This run uses the ASAP7 PDK with modified .lib files. The gates' delay, capacitance and power values were changed, so the results differ from those of the original ASAP7. The other PDK files (.lef, .gds, wire RC) are unchanged.

## src/rtl/dff_pipe_bank.sv

```systemverilog
// -----------------------------------------------------------------------------
// dff_pipe_bank
//   Bank of CHANNELS independent WIDTH-bit delay lines, each DEPTH stages deep.
//   Every stage carries a valid bit. Each lane can stall on its own. A global
//   flush clears every lane. Each lane also reports how many of its stages
//   hold valid data. This is the generic retiming / skew-balancing register
//   block placed between datapath stages. With CHANNELS=1 and DEPTH=1 it
//   behaves like a plain D flip-flop.
//
// Parameters
//   WIDTH      data bits per lane (1..64)
//   CHANNELS   number of independent lanes (1..16)
//   DEPTH      stages per lane (1..32) = latency in active edges
//   RESET_VAL  value loaded into every data stage on reset/flush
//              (zero-extended or truncated to WIDTH bits)
//   NEGEDGE    1: state updates on the falling edge of clk, 0: on the rising edge
//
// Ports
//   clk      clock; the active edge is selected by NEGEDGE
//   reset    synchronous, active-high; sampled on the active edge
//   en       per-lane advance enable; 0 makes the lane hold all of its stages
//   d_valid  per-lane input valid, captured together with d when en[c]=1
//   d        lane c input data at [c*WIDTH +: WIDTH]
//   flush    synchronous clear of all lanes, same effect as reset
//   q        lane c last-stage data at [c*WIDTH +: WIDTH]
//   q_valid  per-lane last-stage valid
//   count    lane c valid-stage count at [c*CW +: CW], CW = $clog2(DEPTH+1)
// -----------------------------------------------------------------------------
module dff_pipe_bank #(
  parameter int          WIDTH     = 8,
  parameter int          CHANNELS  = 1,
  parameter int          DEPTH     = 1,
  parameter logic [63:0] RESET_VAL = 64'h34,
  parameter bit          NEGEDGE   = 1'b1,
  localparam int         CW        = $clog2(DEPTH + 1)
) (
  input  logic                         clk,
  input  logic                         reset,
  input  logic [CHANNELS-1:0]          en,
  input  logic [CHANNELS-1:0]          d_valid,
  input  logic [CHANNELS*WIDTH-1:0]    d,
  input  logic                         flush,
  output logic [CHANNELS*WIDTH-1:0]    q,
  output logic [CHANNELS-1:0]          q_valid,
  output logic [CHANNELS*CW-1:0]       count
);

  localparam logic [WIDTH-1:0] RST_DATA = RESET_VAL[WIDTH-1:0];

  genvar gi;
  generate
    for (gi = 0; gi < CHANNELS; gi++) begin : g_lane
      // Stage 0 is the input end, stage DEPTH-1 drives q.
      logic [DEPTH-1:0][WIDTH-1:0] data_reg, data_next;
      logic [DEPTH-1:0]            valid_reg, valid_next;
      logic [CW-1:0]               count_reg, count_next;

      // Next state for flush and advance. Reset is applied in the register
      // process itself and takes priority over everything computed here.
      always_comb begin
        data_next  = data_reg;
        valid_next = valid_reg;
        count_next = count_reg;
        if (flush) begin
          data_next  = {DEPTH{RST_DATA}};
          valid_next = '0;
          count_next = '0;
        end else if (en[gi]) begin
          // The data stage loads d even when d_valid is low. Invalid words
          // still move through the lane; only the valid bit marks them.
          data_next[0]  = d[gi*WIDTH +: WIDTH];
          valid_next[0] = d_valid[gi];
          for (int k = 1; k < DEPTH; k++) begin
            data_next[k]  = data_reg[k-1];
            valid_next[k] = valid_reg[k-1];
          end
          // Count changes only when exactly one valid word enters or leaves.
          // It therefore stays equal to the popcount of valid_reg.
          if (d_valid[gi] && !valid_reg[DEPTH-1]) begin
            count_next = count_reg + CW'(1);
          end else if (!d_valid[gi] && valid_reg[DEPTH-1]) begin
            count_next = count_reg - CW'(1);
          end
        end
      end

      if (NEGEDGE) begin : g_neg
        always_ff @(negedge clk) begin
          if (reset) begin
            data_reg  <= {DEPTH{RST_DATA}};
            valid_reg <= '0;
            count_reg <= '0;
          end else begin
            data_reg  <= data_next;
            valid_reg <= valid_next;
            count_reg <= count_next;
          end
        end
      end else begin : g_pos
        always_ff @(posedge clk) begin
          if (reset) begin
            data_reg  <= {DEPTH{RST_DATA}};
            valid_reg <= '0;
            count_reg <= '0;
          end else begin
            data_reg  <= data_next;
            valid_reg <= valid_next;
            count_reg <= count_next;
          end
        end
      end

      // Outputs come straight from registers, with no path from the inputs.
      assign q[gi*WIDTH +: WIDTH] = data_reg[DEPTH-1];
      assign q_valid[gi]          = valid_reg[DEPTH-1];
      assign count[gi*CW +: CW]   = count_reg;

`ifndef SYNTHESIS
      always_comb begin
        assert (reset || count_reg == CW'($countones(valid_reg)))
          else $error("dff_pipe_bank lane %0d: count out of step with valid bits", gi);
      end
`endif
    end
  endgenerate

endmodule

```

## config.mk

```make
export PLATFORM = asap7
export DESIGN_NAME = dff_pipe_bank
export DESIGN_NICKNAME = d
export VERILOG_FILES = /design/src/rtl/dff_pipe_bank.sv
export SDC_FILE = /design/constraint.sdc
export NUM_CORES = 1
export LEC_CHECK = 0
export BUFFER_PORTS_ARGS = -buffer_cell BUFx2_ASAP7_75t_R
export CAP_MARGIN = 25
export CORE_MARGIN = 2
export CORE_UTILIZATION = 45
export CORNER = WC
export DETAILED_ROUTE_END_ITERATION = 16
export PLACE_DENSITY = 0.75
export RECOVER_POWER = 25
export SYNTH_ARGS = -nofsm -noshare
export SYNTH_HDL_FRONTEND = slang
export SYNTH_SLANG_ARGS = --single-unit
export WC_NLDM_LIB_FILES = /design/modified/asap7sc7p5t_AO_RVT_SS_nldm_211120.lib /design/modified/asap7sc7p5t_INVBUF_RVT_SS_nldm_220122.lib /design/modified/asap7sc7p5t_OA_RVT_SS_nldm_211120.lib /design/modified/asap7sc7p5t_SIMPLE_RVT_SS_nldm_211120.lib /design/modified/asap7sc7p5t_SEQ_RVT_SS_nldm_220123.lib
```

## constraint.sdc

```tcl
# times in ps, capacitances in fF
create_clock -name clk -period 160 [get_ports clk]
set_clock_uncertainty 15 [all_clocks]
set_input_delay 0 -clock clk [delete_from_list [all_inputs] [get_ports clk]]
set_output_delay 0 -clock clk [all_outputs]
set_load 0.5 [all_outputs]
```

## asap7_excerpts/config.mk

```make
# From asap7/config.mk (excerpt)
# The design's config.mk overrides what is set with ?=.
export DONT_USE_CELLS          = *x1p*_ASAP7* *xp*_ASAP7*
export DONT_USE_CELLS          += SDF* ICG*
export MIN_ROUTING_LAYER       ?= M2
export MIN_CLK_ROUTING_LAYER   ?= M4
export MAX_ROUTING_LAYER       ?= M7
```

## asap7_excerpts/tech.lef

```lef
# From asap7/lef/asap7_tech_1x_201209.lef (excerpt)
LAYER M2
  TYPE ROUTING ;
  DIRECTION HORIZONTAL ;
  WIDTH 0.018 ;
  PITCH 0.045 0.036 ;
END M2
LAYER M3
  TYPE ROUTING ;
  DIRECTION VERTICAL ;
  PITCH 0.036 ;
  WIDTH 0.018 ;
END M3
LAYER M4
  TYPE ROUTING ;
  DIRECTION HORIZONTAL ;
  PITCH 0.048 ;
  WIDTH 0.024 ;
END M4
LAYER M5
  TYPE ROUTING ;
  DIRECTION VERTICAL ;
  PITCH 0.048 ;
  WIDTH 0.024 ;
END M5
LAYER M6
  TYPE ROUTING ;
  DIRECTION HORIZONTAL ;
  PITCH 0.064 ;
  WIDTH 0.032 ;
END M6
LAYER M7
  TYPE ROUTING ;
  DIRECTION VERTICAL ;
  PITCH 0.064 ;
  WIDTH 0.032 ;
  TYPE ROUTING ;
  DIRECTION VERTICAL ;
END M7
# From asap7/lef/asap7sc7p5t_28_R_1x_220121a.lef (excerpt)
SITE asap7sc7p5t
  CLASS CORE ;
  SIZE 0.054 BY 0.270 ;
END asap7sc7p5t
```

## asap7_excerpts/setRC.tcl

```tcl
# From asap7/setRC.tcl (excerpt)
# kohm/um and fF/um, for estimates until the routed wires are extracted.
set_layer_rc -layer M2 -resistance 4.62311E-02 -capacitance 1.84542E-01
set_layer_rc -layer M3 -resistance 3.63251E-02 -capacitance 1.53955E-01
set_layer_rc -layer M4 -resistance 2.03083E-02 -capacitance 1.89434E-01
set_layer_rc -layer M5 -resistance 1.93005E-02 -capacitance 1.71593E-01
set_layer_rc -layer M6 -resistance 1.18619E-02 -capacitance 1.76146E-01
set_layer_rc -layer M7 -resistance 1.25311E-02 -capacitance 1.47030E-01
set_wire_rc -signal -resistance 3.23151E-02 -capacitance 1.73323E-01
set_wire_rc -clock -resistance 5.13971E-02 -capacitance 1.44549E-01
```

## asap7_excerpts/modified/cells.lib

```liberty
/* modified .lib (not the original values) */
/* Excerpt of the modified library that the flow read. It holds, for a selection of cell families,
   the type with the most instances after synthesis of run 1. The tables are samples, cut to their
   first index points. All files have the units and conditions of the first. Everything else is left
   out. */
/* /design/modified/asap7sc7p5t_AO_RVT_SS_nldm_211120.lib (modified) */
library (asap7sc7p5t_AO_RVT_SS_nldm_211120) {
  delay_model : table_lookup;
  capacitive_load_unit (1,ff);
  leakage_power_unit : "1pW";
  time_unit : "1ps";
  voltage_unit : "1V";
  input_threshold_pct_fall : 50;
  input_threshold_pct_rise : 50;
  nom_voltage : 0.63;
  output_threshold_pct_fall : 50;
  output_threshold_pct_rise : 50;
  slew_lower_threshold_pct_fall : 10;
  slew_lower_threshold_pct_rise : 10;
  slew_upper_threshold_pct_fall : 90;
  slew_upper_threshold_pct_rise : 90;
  lu_table_template (delay_template_7x7_x1) {
    variable_1 : input_net_transition;
    variable_2 : total_output_net_capacitance;
  }
  cell (AO21x1_ASAP7_75t_R) {
    area : 0.08748;
    leakage_power () {
      value : 2536.96;
    }
    pin (Y) {
      direction : output;
      function : "(A1 * A2) + (B)";
      timing () {
        related_pin : "A1";
        timing_sense : positive_unate;
        timing_type : combinational;
        cell_rise (delay_template_7x7_x1) {
          index_1 ("5, 10, 20");
          index_2 ("0.72, 1.44, 2.88");
          values ( \
            "17.4166, 21.1227, 27.9509", \
            "18.3078, 22.0162, 28.8433", \
            "20.0317, 23.7158, 30.5452" \
          );
        }
      }
    }
    pin (A1) {
      direction : input;
      capacitance : 0.463055;
      rise_capacitance : 0.463055;
      fall_capacitance : 0.456354;
    }
    pin (A2) {
      direction : input;
      capacitance : 0.475427;
      rise_capacitance : 0.475213;
      fall_capacitance : 0.475427;
    }
    pin (B) {
      direction : input;
      capacitance : 0.476227;
      rise_capacitance : 0.472807;
      fall_capacitance : 0.476227;
    }
  }
}
/* /design/modified/asap7sc7p5t_INVBUF_RVT_SS_nldm_220122.lib (modified) */
library (asap7sc7p5t_INVBUF_RVT_SS_nldm_211120) {
  lu_table_template (delay_template_7x7_x1) {
    variable_1 : input_net_transition;
    variable_2 : total_output_net_capacitance;
  }
  power_lut_template (power_template_7x7_x1) {
    variable_1 : input_transition_time;
    variable_2 : total_output_net_capacitance;
  }
  cell (BUFx6f_ASAP7_75t_R) {
    area : 0.1458;
    leakage_power () {
      value : 6506.37;
    }
    pin (Y) {
      direction : output;
      function : "A";
      timing () {
        related_pin : "A";
        timing_sense : positive_unate;
        timing_type : combinational;
        cell_rise (delay_template_7x7_x1) {
          index_1 ("5, 10");
          index_2 ("2.88, 5.76, 11.52");
          values ( \
            "11.4988, 13.6199, 17.3834", \
            "12.5638, 14.7211, 18.4532" \
          );
        }
      }
      internal_power () {
        related_pin : "A";
        rise_power (power_template_7x7_x1) {
          index_1 ("5, 10, 20");
          index_2 ("2.88, 5.76, 11.52");
          values ( \
            "0.507495, 0.529093, 0.549285", \
            "0.501552, 0.522713, 0.543164", \
            "0.487011, 0.504528, 0.515425" \
          );
        }
      }
    }
    pin (A) {
      direction : input;
      capacitance : 1.16401;
      rise_capacitance : 1.16401;
      fall_capacitance : 1.16274;
    }
  }
  cell (INVx1_ASAP7_75t_R) {
    area : 0.04374;
    leakage_power () {
      value : 601.084;
    }
    pin (Y) {
      direction : output;
      function : "!A";
      timing () {
        related_pin : "A";
        timing_sense : negative_unate;
        timing_type : combinational;
        cell_rise (delay_template_7x7_x1) {
          index_1 ("5, 10");
          index_2 ("0.72, 1.44");
          values ( \
            "5.2661, 7.75035", \
            "6.20392, 8.7053" \
          );
        }
      }
    }
    pin (A) {
      direction : input;
      capacitance : 0.746608;
      rise_capacitance : 0.746608;
      fall_capacitance : 0.745764;
    }
  }
}
/* /design/modified/asap7sc7p5t_OA_RVT_SS_nldm_211120.lib (modified) */
library (asap7sc7p5t_OA_RVT_SS_nldm_211120) {
  lu_table_template (delay_template_7x7_x1) {
    variable_1 : input_net_transition;
    variable_2 : total_output_net_capacitance;
  }
  cell (OA211x2_ASAP7_75t_R) {
    area : 0.11664;
    leakage_power () {
      value : 2154.93;
    }
    pin (Y) {
      direction : output;
      function : "(A1 * B * C) + (A2 * B * C)";
      timing () {
        related_pin : "A1";
        timing_sense : positive_unate;
        timing_type : combinational;
        cell_rise (delay_template_7x7_x1) {
          index_1 ("5, 10");
          index_2 ("1.44, 2.88, 5.76");
          values ( \
            "27.2404, 31.938, 39.8015", \
            "28.2394, 32.9255, 40.7985" \
          );
        }
      }
    }
    pin (A1) {
      direction : input;
      capacitance : 0.407266;
      rise_capacitance : 0.405049;
      fall_capacitance : 0.407266;
    }
    pin (A2) {
      direction : input;
      capacitance : 0.433263;
      rise_capacitance : 0.433263;
      fall_capacitance : 0.432858;
    }
    pin (B) {
      direction : input;
      capacitance : 0.328448;
      rise_capacitance : 0.328448;
      fall_capacitance : 0.323941;
    }
    pin (C) {
      direction : input;
      capacitance : 0.33764;
      rise_capacitance : 0.33764;
      fall_capacitance : 0.331442;
    }
  }
}
/* /design/modified/asap7sc7p5t_SIMPLE_RVT_SS_nldm_211120.lib (modified) */
library (asap7sc7p5t_SIMPLE_RVT_SS_nldm_211120) {
  lu_table_template (delay_template_7x7_x1) {
    variable_1 : input_net_transition;
    variable_2 : total_output_net_capacitance;
  }
  power_lut_template (power_template_7x7_x1) {
    variable_1 : input_transition_time;
    variable_2 : total_output_net_capacitance;
  }
  cell (AND3x1_ASAP7_75t_R) {
    area : 0.08748;
    leakage_power () {
      value : 1749.05;
    }
    pin (Y) {
      direction : output;
      function : "(A * B * C)";
      timing () {
        related_pin : "A";
        timing_sense : positive_unate;
        timing_type : combinational;
        cell_rise (delay_template_7x7_x1) {
          index_1 ("5, 10, 20");
          index_2 ("0.72, 1.44, 2.88");
          values ( \
            "21.3596, 25.2452, 31.9862", \
            "22.1658, 26.0286, 32.7888", \
            "24.014, 27.888, 34.6435" \
          );
        }
      }
    }
    pin (A) {
      direction : input;
      capacitance : 0.537695;
      rise_capacitance : 0.536105;
      fall_capacitance : 0.537695;
    }
    pin (B) {
      direction : input;
      capacitance : 0.50091;
      rise_capacitance : 0.50091;
      fall_capacitance : 0.491944;
    }
    pin (C) {
      direction : input;
      capacitance : 0.500136;
      rise_capacitance : 0.500136;
      fall_capacitance : 0.489437;
    }
  }
  cell (NAND2x1_ASAP7_75t_R) {
    area : 0.08748;
    leakage_power () {
      value : 815.92;
    }
    pin (Y) {
      direction : output;
      function : "(!A) + (!B)";
      timing () {
        related_pin : "A";
        timing_sense : negative_unate;
        timing_type : combinational;
        cell_rise (delay_template_7x7_x1) {
          index_1 ("5, 10");
          index_2 ("0.72, 1.44");
          values ( \
            "14.0395, 18.4912", \
            "15.5816, 20.0715" \
          );
        }
      }
      internal_power () {
        related_pin : "B";
        rise_power (power_template_7x7_x1) {
          index_1 ("5, 10, 20");
          index_2 ("0.72, 1.44, 2.88");
          values ( \
            "0.229154, 0.236322, 0.241536", \
            "0.219743, 0.228718, 0.234934", \
            "0.212435, 0.217276, 0.226338" \
          );
        }
      }
    }
    pin (A) {
      direction : input;
      capacitance : 0.813911;
      rise_capacitance : 0.813911;
      fall_capacitance : 0.78533;
    }
    pin (B) {
      direction : input;
      capacitance : 0.813511;
      rise_capacitance : 0.81343;
      fall_capacitance : 0.813511;
    }
  }
  cell (NOR2x1_ASAP7_75t_R) {
    area : 0.08748;
    leakage_power () {
      value : 2218.15;
    }
    pin (Y) {
      direction : output;
      function : "(!A * !B)";
      timing () {
        related_pin : "A";
        timing_sense : negative_unate;
        timing_type : combinational;
        cell_rise (delay_template_7x7_x1) {
          index_1 ("5, 10");
          index_2 ("0.72, 1.44");
          values ( \
            "12.6897, 16.9213", \
            "14.1749, 18.4379" \
          );
        }
      }
    }
    pin (A) {
      direction : input;
      capacitance : 0.949607;
      rise_capacitance : 0.922223;
      fall_capacitance : 0.949607;
    }
    pin (B) {
      direction : input;
      capacitance : 0.965211;
      rise_capacitance : 0.965211;
      fall_capacitance : 0.96347;
    }
  }
  cell (OR2x2_ASAP7_75t_R) {
    area : 0.08748;
    leakage_power () {
      value : 2493.56;
    }
    pin (Y) {
      direction : output;
      function : "(A) + (B)";
      timing () {
        related_pin : "A";
        timing_sense : positive_unate;
        timing_type : combinational;
        cell_rise (delay_template_7x7_x1) {
          index_1 ("5, 10");
          index_2 ("1.44, 2.88");
          values ( \
            "13.5174, 16.267", \
            "14.4932, 17.2401" \
          );
        }
      }
    }
    pin (A) {
      direction : input;
      capacitance : 0.605484;
      rise_capacitance : 0.594743;
      fall_capacitance : 0.605484;
    }
    pin (B) {
      direction : input;
      capacitance : 0.623131;
      rise_capacitance : 0.623131;
      fall_capacitance : 0.621843;
    }
  }
  cell (XOR2x2_ASAP7_75t_R) {
    area : 0.16038;
    leakage_power () {
      value : 4970.21;
    }
    pin (Y) {
      direction : output;
      function : "(A * !B) + (!A * B)";
      timing () {
        related_pin : "A";
        timing_sense : positive_unate;
        timing_type : combinational;
        when : "!B";
        cell_rise (delay_template_7x7_x1) {
          index_1 ("5, 10, 20");
          index_2 ("1.44, 2.88, 5.76");
          values ( \
            "16.8462, 19.96, 25.325", \
            "17.5891, 20.6962, 26.0574", \
            "18.8687, 21.9757, 27.3282" \
          );
        }
      }
    }
    pin (A) {
      direction : input;
      capacitance : 1.10143;
      rise_capacitance : 1.01856;
      fall_capacitance : 1.10143;
    }
    pin (B) {
      direction : input;
      capacitance : 1.1715;
      rise_capacitance : 1.1715;
      fall_capacitance : 1.1611;
    }
  }
}
/* /design/modified/asap7sc7p5t_SEQ_RVT_SS_nldm_220123.lib (modified) */
library (asap7sc7p5t_SEQ_RVT_SS_nldm_220123) {
  lu_table_template (delay_template_7x7) {
    variable_1 : input_net_transition;
    variable_2 : total_output_net_capacitance;
  }
  power_lut_template (passive_power_template_7x1) {
    variable_1 : input_transition_time;
  }
  cell (DFFLQNx1_ASAP7_75t_R) {
    area : 0.2916;
    leakage_power () {
      value : 2864.9;
    }
    pin (QN) {
      direction : output;
      function : "IQN";
      timing () {
        related_pin : "CLK";
        timing_sense : non_unate;
        timing_type : falling_edge;
        cell_rise (delay_template_7x7) {
          index_1 ("5, 10, 20");
          index_2 ("0.72, 1.44, 2.88");
          values ( \
            "36.9776, 41.1387, 47.8792", \
            "37.8754, 42.036, 48.7757", \
            "39.6775, 43.8511, 50.5885" \
          );
        }
      }
    }
    pin (CLK) {
      direction : input;
      capacitance : 0.519033;
      rise_capacitance : 0.519033;
      fall_capacitance : 0.515858;
      internal_power () {
        when : "(!D * !QN)";
        rise_power (passive_power_template_7x1) {
          index_1 ("5, 10, 20");
          values ( \
            "0.679604, 0.676148, 0.670276" \
          );
        }
      }
    }
    pin (D) {
      direction : input;
      capacitance : 0.597561;
      rise_capacitance : 0.597561;
      fall_capacitance : 0.590534;
    }
    ff (IQN,IQNN) {
      clocked_on : "!CLK";
      next_state : "!D";
    }
  }
}
```

Results with the modified .lib:
Word-level counts from Yosys, hierarchy flattened. Cells that the tools add are included.

$add $sub $neg: 2. Mux-type cells: 2. Reduce and logical (&&, ||, !) cells: 7.

Operator list (number): logical AND 1 bit (2); logical NOT 1 bit (2); 2-to-1 mux 1 bit (2); AND reduction 2 bit (1); nonzero test 2 bit (1); OR reduction 2 bit (1); adder 1 bit (second input constant) (1); subtractor 1 bit (second input constant) (1).

Bits in registers: 10. Input port bits: 13. Output and inout bits: 10. Word-level logic and storage cells: 14.

Logic depth before layout (Yosys ltp). Gate-level depths: netlist of run 1.

Depth in word-level cells: 4. Depth in mapped cells: 5. Depth with buffers taken out: 3.

Use of the excerpt's cells after synthesis of run 1.
Instances and area: DFFLQNx1 (number 10, area of all instances 2.916 sq um); INVx1 (number 10, area of all instances 0.437 sq um); NAND2x1 (number 9, area of all instances 0.787 sq um); BUFx6f (number 6, area of all instances 0.875 sq um); OA211x2 (number 6, area of all instances 0.700 sq um); OR2x2 (number 4, area of all instances 0.350 sq um); AO21x1 (number 3, area of all instances 0.262 sq um); XOR2x2 (number 1, area of all instances 0.160 sq um); AND3x1 (number 1, area of all instances 0.087 sq um); NOR2x1 (number 1, area of all instances 0.087 sq um); other types (5) (number 5, area of all instances 0.612 sq um); total (number 56, area of all instances 7.275 sq um).

Results with the modified .lib:
==> out/qor.csv, run 1 <==
stage,metric,value,unit
power_and_ir_drop,switching_power,0.03074,mW
timing,hold_viol,0,
critical_path,critical_path_required,145,ps
critical_path,cp_top_family,flip-flops,
cts,cts_buffer_depth,2,
routing,drc,0,
power_and_ir_drop,pwr-share-comb,15.9,%
routing,wl,138,um
timing,tightestPinTransition,79.39,ps
critical_path,cp_max_fo,2,
layout,area_growth,46.10,%
critical_path,cpMaxStageDelayCell,DFFLQNx1,
routing,dr.pass1.iters,2,
die,coreArea,14.90,sq um
die,start_util,48.82,%
global_route,track_usage,2.793,%
routing,wl_m3,58,um
min_path,hp-class,primary input to flip-flop,
layout,antenna_cells,0,
global_route,grt_max_degree,21,
timing,hold_ws,55.62,ps
critical_path,worstPathCellList,INVx1 > BUFx3,
cts,cts_buffers,3,
routing,wire_per_inst,1.150,um
power_and_ir_drop,clock_power_share,20.3,%
cts,h-tree-depth,1,
layout,drive_gt1_share,68.48,%
layout,final_util,71.33,%
yosys,avgSynthCellArea,0.1299,sq um
routing,final_antenna_net_count,0,
critical_path,cpPeakStageDelay,49,ps
critical_path,cp_num_buf_inv,2,
power_and_ir_drop,p_leak,147.9,nW
die,die_area,64.32,sq um
yosys,synth_warnings,1,
cts,clkTransAtPathRegs,14,ps
critical_path,critPathArrivalTime,183,ps
power_and_ir_drop,power,0.1928,mW
yosys,synth_top_area_cell,DFFLQNx1,
yosys,ys_seq_area_share,40.08,%
die,io_pins,23,
power_and_ir_drop,intPower,0.1619,mW
timing,maxSlewHeadroom,75.19,%
yosys,synth_top_area_share,40.08,%
yosys,ys_ff_latch,10,
power_and_ir_drop,cellPowerDensity,18140,nW/um^2
outcome,run_status,finished with violations,
power_and_ir_drop,p_seq_share,63.8,%
layout,largest_reg_flops,8,
cts,cts.sinks,10,
timing,slew_viol_final,0,
routing,wl_m4,12,um
yosys,synth_nets,69,
timing,setup_viol,19,
flow_run,max-cap-violations,0,
power_and_ir_drop,switching_share,15.95,%
critical_path,critPathKind,flip-flop to primary output,
global_route,grt_pass1_vias,552,
cts,clk-insertion-delay-late,34,ps
place,place.port_buffers,22,
routing,vias_per_cell,4.375,
die,num_rows,14,
layout,final_cell_mix,"BUFx2 (34), INVx1 (10), DFFLQNx1 (10), BUFx3 (10)",
cts,root_buffer,BUFx2,
yosys,synth_cell_types,15,
routing,num_vias,525,
critical_path,critPathCaptureType,primary output,
routing,drtIter0Drc,8,
cts,hold_buffers,0,
yosys,synth_area,7.275,sq um
power_and_ir_drop,max-vdd-ir-drop,5597,uV
outcome,violations,negative setup slack,
place,place_ws,-30.27,ps
timing,worst_slack,-38.13,ps
place,globalplace.congestion,0.4850,
timing,rsz0062_at_grt,true,
layout,final_common_cell,BUFx2,
yosys,synthTopCellsByArea,"DFFLQNx1 (40%), BUFx6f (12%), NAND2x1 (11%)",
layout,nets,107,
global_route,grt_pass1_wl,232,um
place,dpl.hpwl,115.9,um
global_route,gr-total-overflow,0,
die,die_h,8.020,um
yosys,synthCells,56,
die,die_width,8.020,um
cts,cts_tree,done,
critical_path,start_kind,flip-flop,
routing,wl_m2,55,um
==> path summary, 6_finish.rpt <==
| kind | slack [ps] | end | start | depth (start not counted) |
|---|---|---|---|---|
| min reg2reg | 63 | count | count | 3 |
| max reg2reg | 6 | q[3] | q[3] | 5 |
| max | -38 | q_valid | q_valid | 2 |
| min | 56 | q[0] | d[0] | 2 |
==> area by class of cell <==
class                   count  area, sq um
fillers                    96        4.272
well taps                  28       0.8165
clock buffers               3       0.2187
repair buffers             41        3.135
inverters                  11       0.4957
flip-flops and latches     10        2.916
multi-input cells          27        3.047
==> power by group through the flow <==
| stage | clock network, mW | registers [mW] | logic, mW |
|---|---|---|---|
| 6_report | 0.0391 | 0.123 | 0.0307 |
| 5_1_grt | 0.0417 | 0.123 | 0.0323 |
| 4_1_cts | 0.0396 | 0.123 | 0.0307 |
| 3_5_place_dp | 0 | 0.126 | 0.0290 |
| 3_3_place_gp | 0 | 0.126 | 0.0286 |
| 2_1_floorplan | 0 | 0.127 | 0.0212 |
==> worst register-to-register path, stage by stage (launching register included) <==
cell	delay [ps]
DFFLQNx1	42
BUFx2	15
BUFx2	12
BUFx2	15
NAND2x2	8
OA211x2	38
==> timing repair <==
| item | 4_1_cts | 5_1_grt |
|---|---|---|
| endpoints found under the setup margin | 10 | 16 |
| setup buffers | 2 | 4 |
| resized for setup | 10 | 1 |
| cloned | 0 | 0 |
==> kinds of logic after synthesis <==
family,synth area share [%]
AO/OA/AOI/OAI,14.83
XOR/XNOR,2.204
buffers and inverters,23.65
flip-flops,40.08
AND/OR/NAND/NOR,19.24
==> through the flow <==
| stage | std cells | instance area, sq um | setup TNS (ps) |
|---|---|---|---|
| final | 120 | 10.63 | -509.2 |
| after global routing | 120 | 10.63 | -567.3 |
| after CTS | 116 | 10.41 | -376.3 |
| after detailed placement | 111 | 9.900 | -286.9 |
| after global placement | 111 | 9.900 | -271.9 |
| after floorplan | 56 | 7.757 | -126.2 |
==> synth_stat cells (all sizes together) <==
cell and number:
XOR2 1, NAND2 9, INV 11, BUF 8, OA211 6, AO21 3, OAI21 1, AND3 1
DFFLQN 10, OR3 1, NOR2 1, OR2 4
==> per-layer routing <==
layer  share of wire [%]  track usage (%)  up-vias
M6                     0                0        0
M5                   8.0            1.379        0
M2                    40            5.209      246
M4                   8.7            2.167       15
M1                     -                -      239
M3                    42            5.023       25
M7                     0                0        -
Power figures use the tool's default switching activity.
==> run 2: changes to the inputs <==
--- a/config.mk
+++ b/config.mk
@@ -10,6 +10,7 @@
 export CORE_MARGIN = 2
 export CORE_UTILIZATION = 45
 export CORNER = WC
+export CTS_BUF_LIST = BUFx8_ASAP7_75t_R
 export DETAILED_ROUTE_END_ITERATION = 16
 export PLACE_DENSITY = 0.75
 export RECOVER_POWER = 25
Results with the modified .lib:
==> out/qor.csv, run 2 (same netlist as run 1, synthesis figures left out) <==
stage,metric,value,unit,change
min_path,min_path_cells,2,,unchanged
routing,wl_m4,12,um,unchanged
global_route,grt_max_degree,21,,unchanged
global_route,grt_pass1_vias,546,,-1.1%
layout,multi_input_area,2.989,sq um,-1.9%
critical_path,critPathCaptureType,primary output,,
global_route,track_usage,2.943,%,+0.15 points
layout,antenna_cells,0,,unchanged
timing,finalSetupTns,-504.0,ps,+5.255 ps
place,place_area,9.900,sq um,unchanged
power_and_ir_drop,clock_power_share,35.7,%,+15 points
die,start_util,48.82,%,unchanged
routing,drc,0,,unchanged
critical_path,critPathKind,flip-flop to primary output,,
place,place_ws,-30.27,ps,unchanged
timing,worst_slack,-42.59,ps,-4.461 ps
die,io_pins,23,,unchanged
routing,wl_m2,55,um,unchanged
cts,cts_tree,done,,
cts,root_buffer,BUFx8,,
die,die_h,8.020,um,unchanged
critical_path,critical_path_required,145,ps,about the same
timing,setup_viol,17,,-2
power_and_ir_drop,p_leak,157.5,nW,+6.5%
place,globalplace.congestion,0.4850,,unchanged
power_and_ir_drop,pwr-share-comb,12.9,%,-3.0 points
die,num_rows,14,,unchanged
routing,wl_m3,65,um,+12%
layout,nets,109,,+1.9%
layout,stdcell_area,11.02,sq um,+3.7%
timing,hold_viol,0,,unchanged
timing,rsz0062_at_grt,true,,
power_and_ir_drop,intPower,0.2076,mW,+28%
layout,largest_reg_flops,8,,unchanged
routing,wire_per_inst,1.189,um,+3.3%
timing,tightestPinTransition,79.28,ps,-0.1100 ps
critical_path,cp_max_fo,2,,unchanged
global_route,grt_pass1_wl,241,um,+3.9%
power_and_ir_drop,switching_power,0.03278,mW,+6.6%
critical_path,worstRegToRegCells,5,,unchanged
routing,vias_per_cell,4.434,,+1.4%
cts,clk-insertion-delay-late,39,ps,+5 ps
layout,final_cell_mix,"BUFx2 (33), INVx1 (10), DFFLQNx1 (10), BUFx3 (10)",,
power_and_ir_drop,max-vdd-ir-drop,6548,uV,+17%
power_and_ir_drop,p_seq_share,51.4,%,-12 points
layout,drive_gt1_share,68.09,%,-0.39 points
routing,final_antenna_net_count,0,,unchanged
power_and_ir_drop,cellPowerDensity,21830,nW/um^2,+20%
outcome,violations,negative setup slack,,
place,dpl.hpwl,115.9,um,unchanged
cts,h-tree-depth,1,,unchanged
cts,cts.sinks,10,,unchanged
die,coreArea,14.90,sq um,unchanged
layout,seq_area,2.916,sq um,unchanged
min_path,hp-class,primary input to flip-flop,,
layout,fillCellCount,86,,-10%
routing,top_layer,M5,,
cts,cts_buffers,3,,unchanged
routing,wl,145,um,+5.1%
outcome,run_status,finished with violations,,
power_and_ir_drop,power,0.2406,mW,+25%
timing,maxSlewHeadroom,75.22,%,about the same
critical_path,start_kind,flip-flop,,
flow_run,max-cap-violations,0,,unchanged
place,place.port_buffers,22,,unchanged
routing,dr.pass1.iters,2,,unchanged
cts,cts_buffer_depth,2,,unchanged
layout,final_common_cell,BUFx2,,
routing,num_vias,541,,+3.0%
cts,clkTransAtPathRegs,10,ps,-4 ps
routing,drtIter0Drc,26,,+18
critical_path,critPathArrivalTime,188,ps,+4 ps
timing,hold_ws,51.18,ps,-4.447 ps
power_and_ir_drop,switching_share,13.63,%,-2.3 points
global_route,gr-total-overflow,0,,unchanged
timing,slew_viol_final,0,,unchanged
layout,area_growth,51.51,%,
die,die_width,8.020,um,unchanged
die,die_area,64.32,sq um,unchanged
-- run 2: power by group through the flow --
stage	logic (mW)	clock network, mW	registers (mW)
after detailed placement	0.0290	0	0.126
after global placement	0.0286	0	0.126
after global routing	0.0326	0.0890	0.124
final	0.0310	0.0858	0.124
after CTS	0.0312	0.0865	0.124
after floorplan	0.0212	0	0.127
-- run 2: final timing paths --
check                           startpoint    end  slack (ps)
worst min register to register       count  count          63
worst min-delay path                  d[0]   q[0]          51
worst max-delay path                  q[4]   q[4]         -43
worst max register to register        q[3]   q[3]           6
-- run 2: timing repair --
item                       4_1_cts  5_1_grt
cloned                           0        0
setup endpoints to repair       10       10
resized for setup               10        0
hold buffers                     0        0
setup buffers                    3        5
-- run 2: per-layer routing --
layer | up-vias | global-route usage [%]
M1 | 243 | -
M2 | 258 | 5.478
M3 | 25 | 5.211
M4 | 15 | 2.105
M5 | 0 | 1.755
M6 | 0 | 0
M7 | - | 0
-- run 2: per-stage QoR --
step | std cells | util, %
finish | 122 | 73.97
CTS | 117 | 72.41
floorplan | 56 | -
global placement | 111 | 66.44
global route | 122 | 73.97
detailed placement | 111 | 66.44
-- run 2: cell type report --
| type | instances | share of cell area (%) |
|---|---|---|
| Tap cell | 28 | 7.407 |
| Multi-Input combinational cell | 27 | 27.12 |
| Inverter | 11 | 4.497 |
| Sequential cell | 10 | 26.45 |
| Clock buffer | 3 | 4.762 |
| Timing Repair Buffer | 43 | 29.76 |
-- run 2: worst max-delay path, stage by stage, from the launching register on --
cell	delay [ps]
DFFLQNx1	49
INVx1	8
BUFx3	12
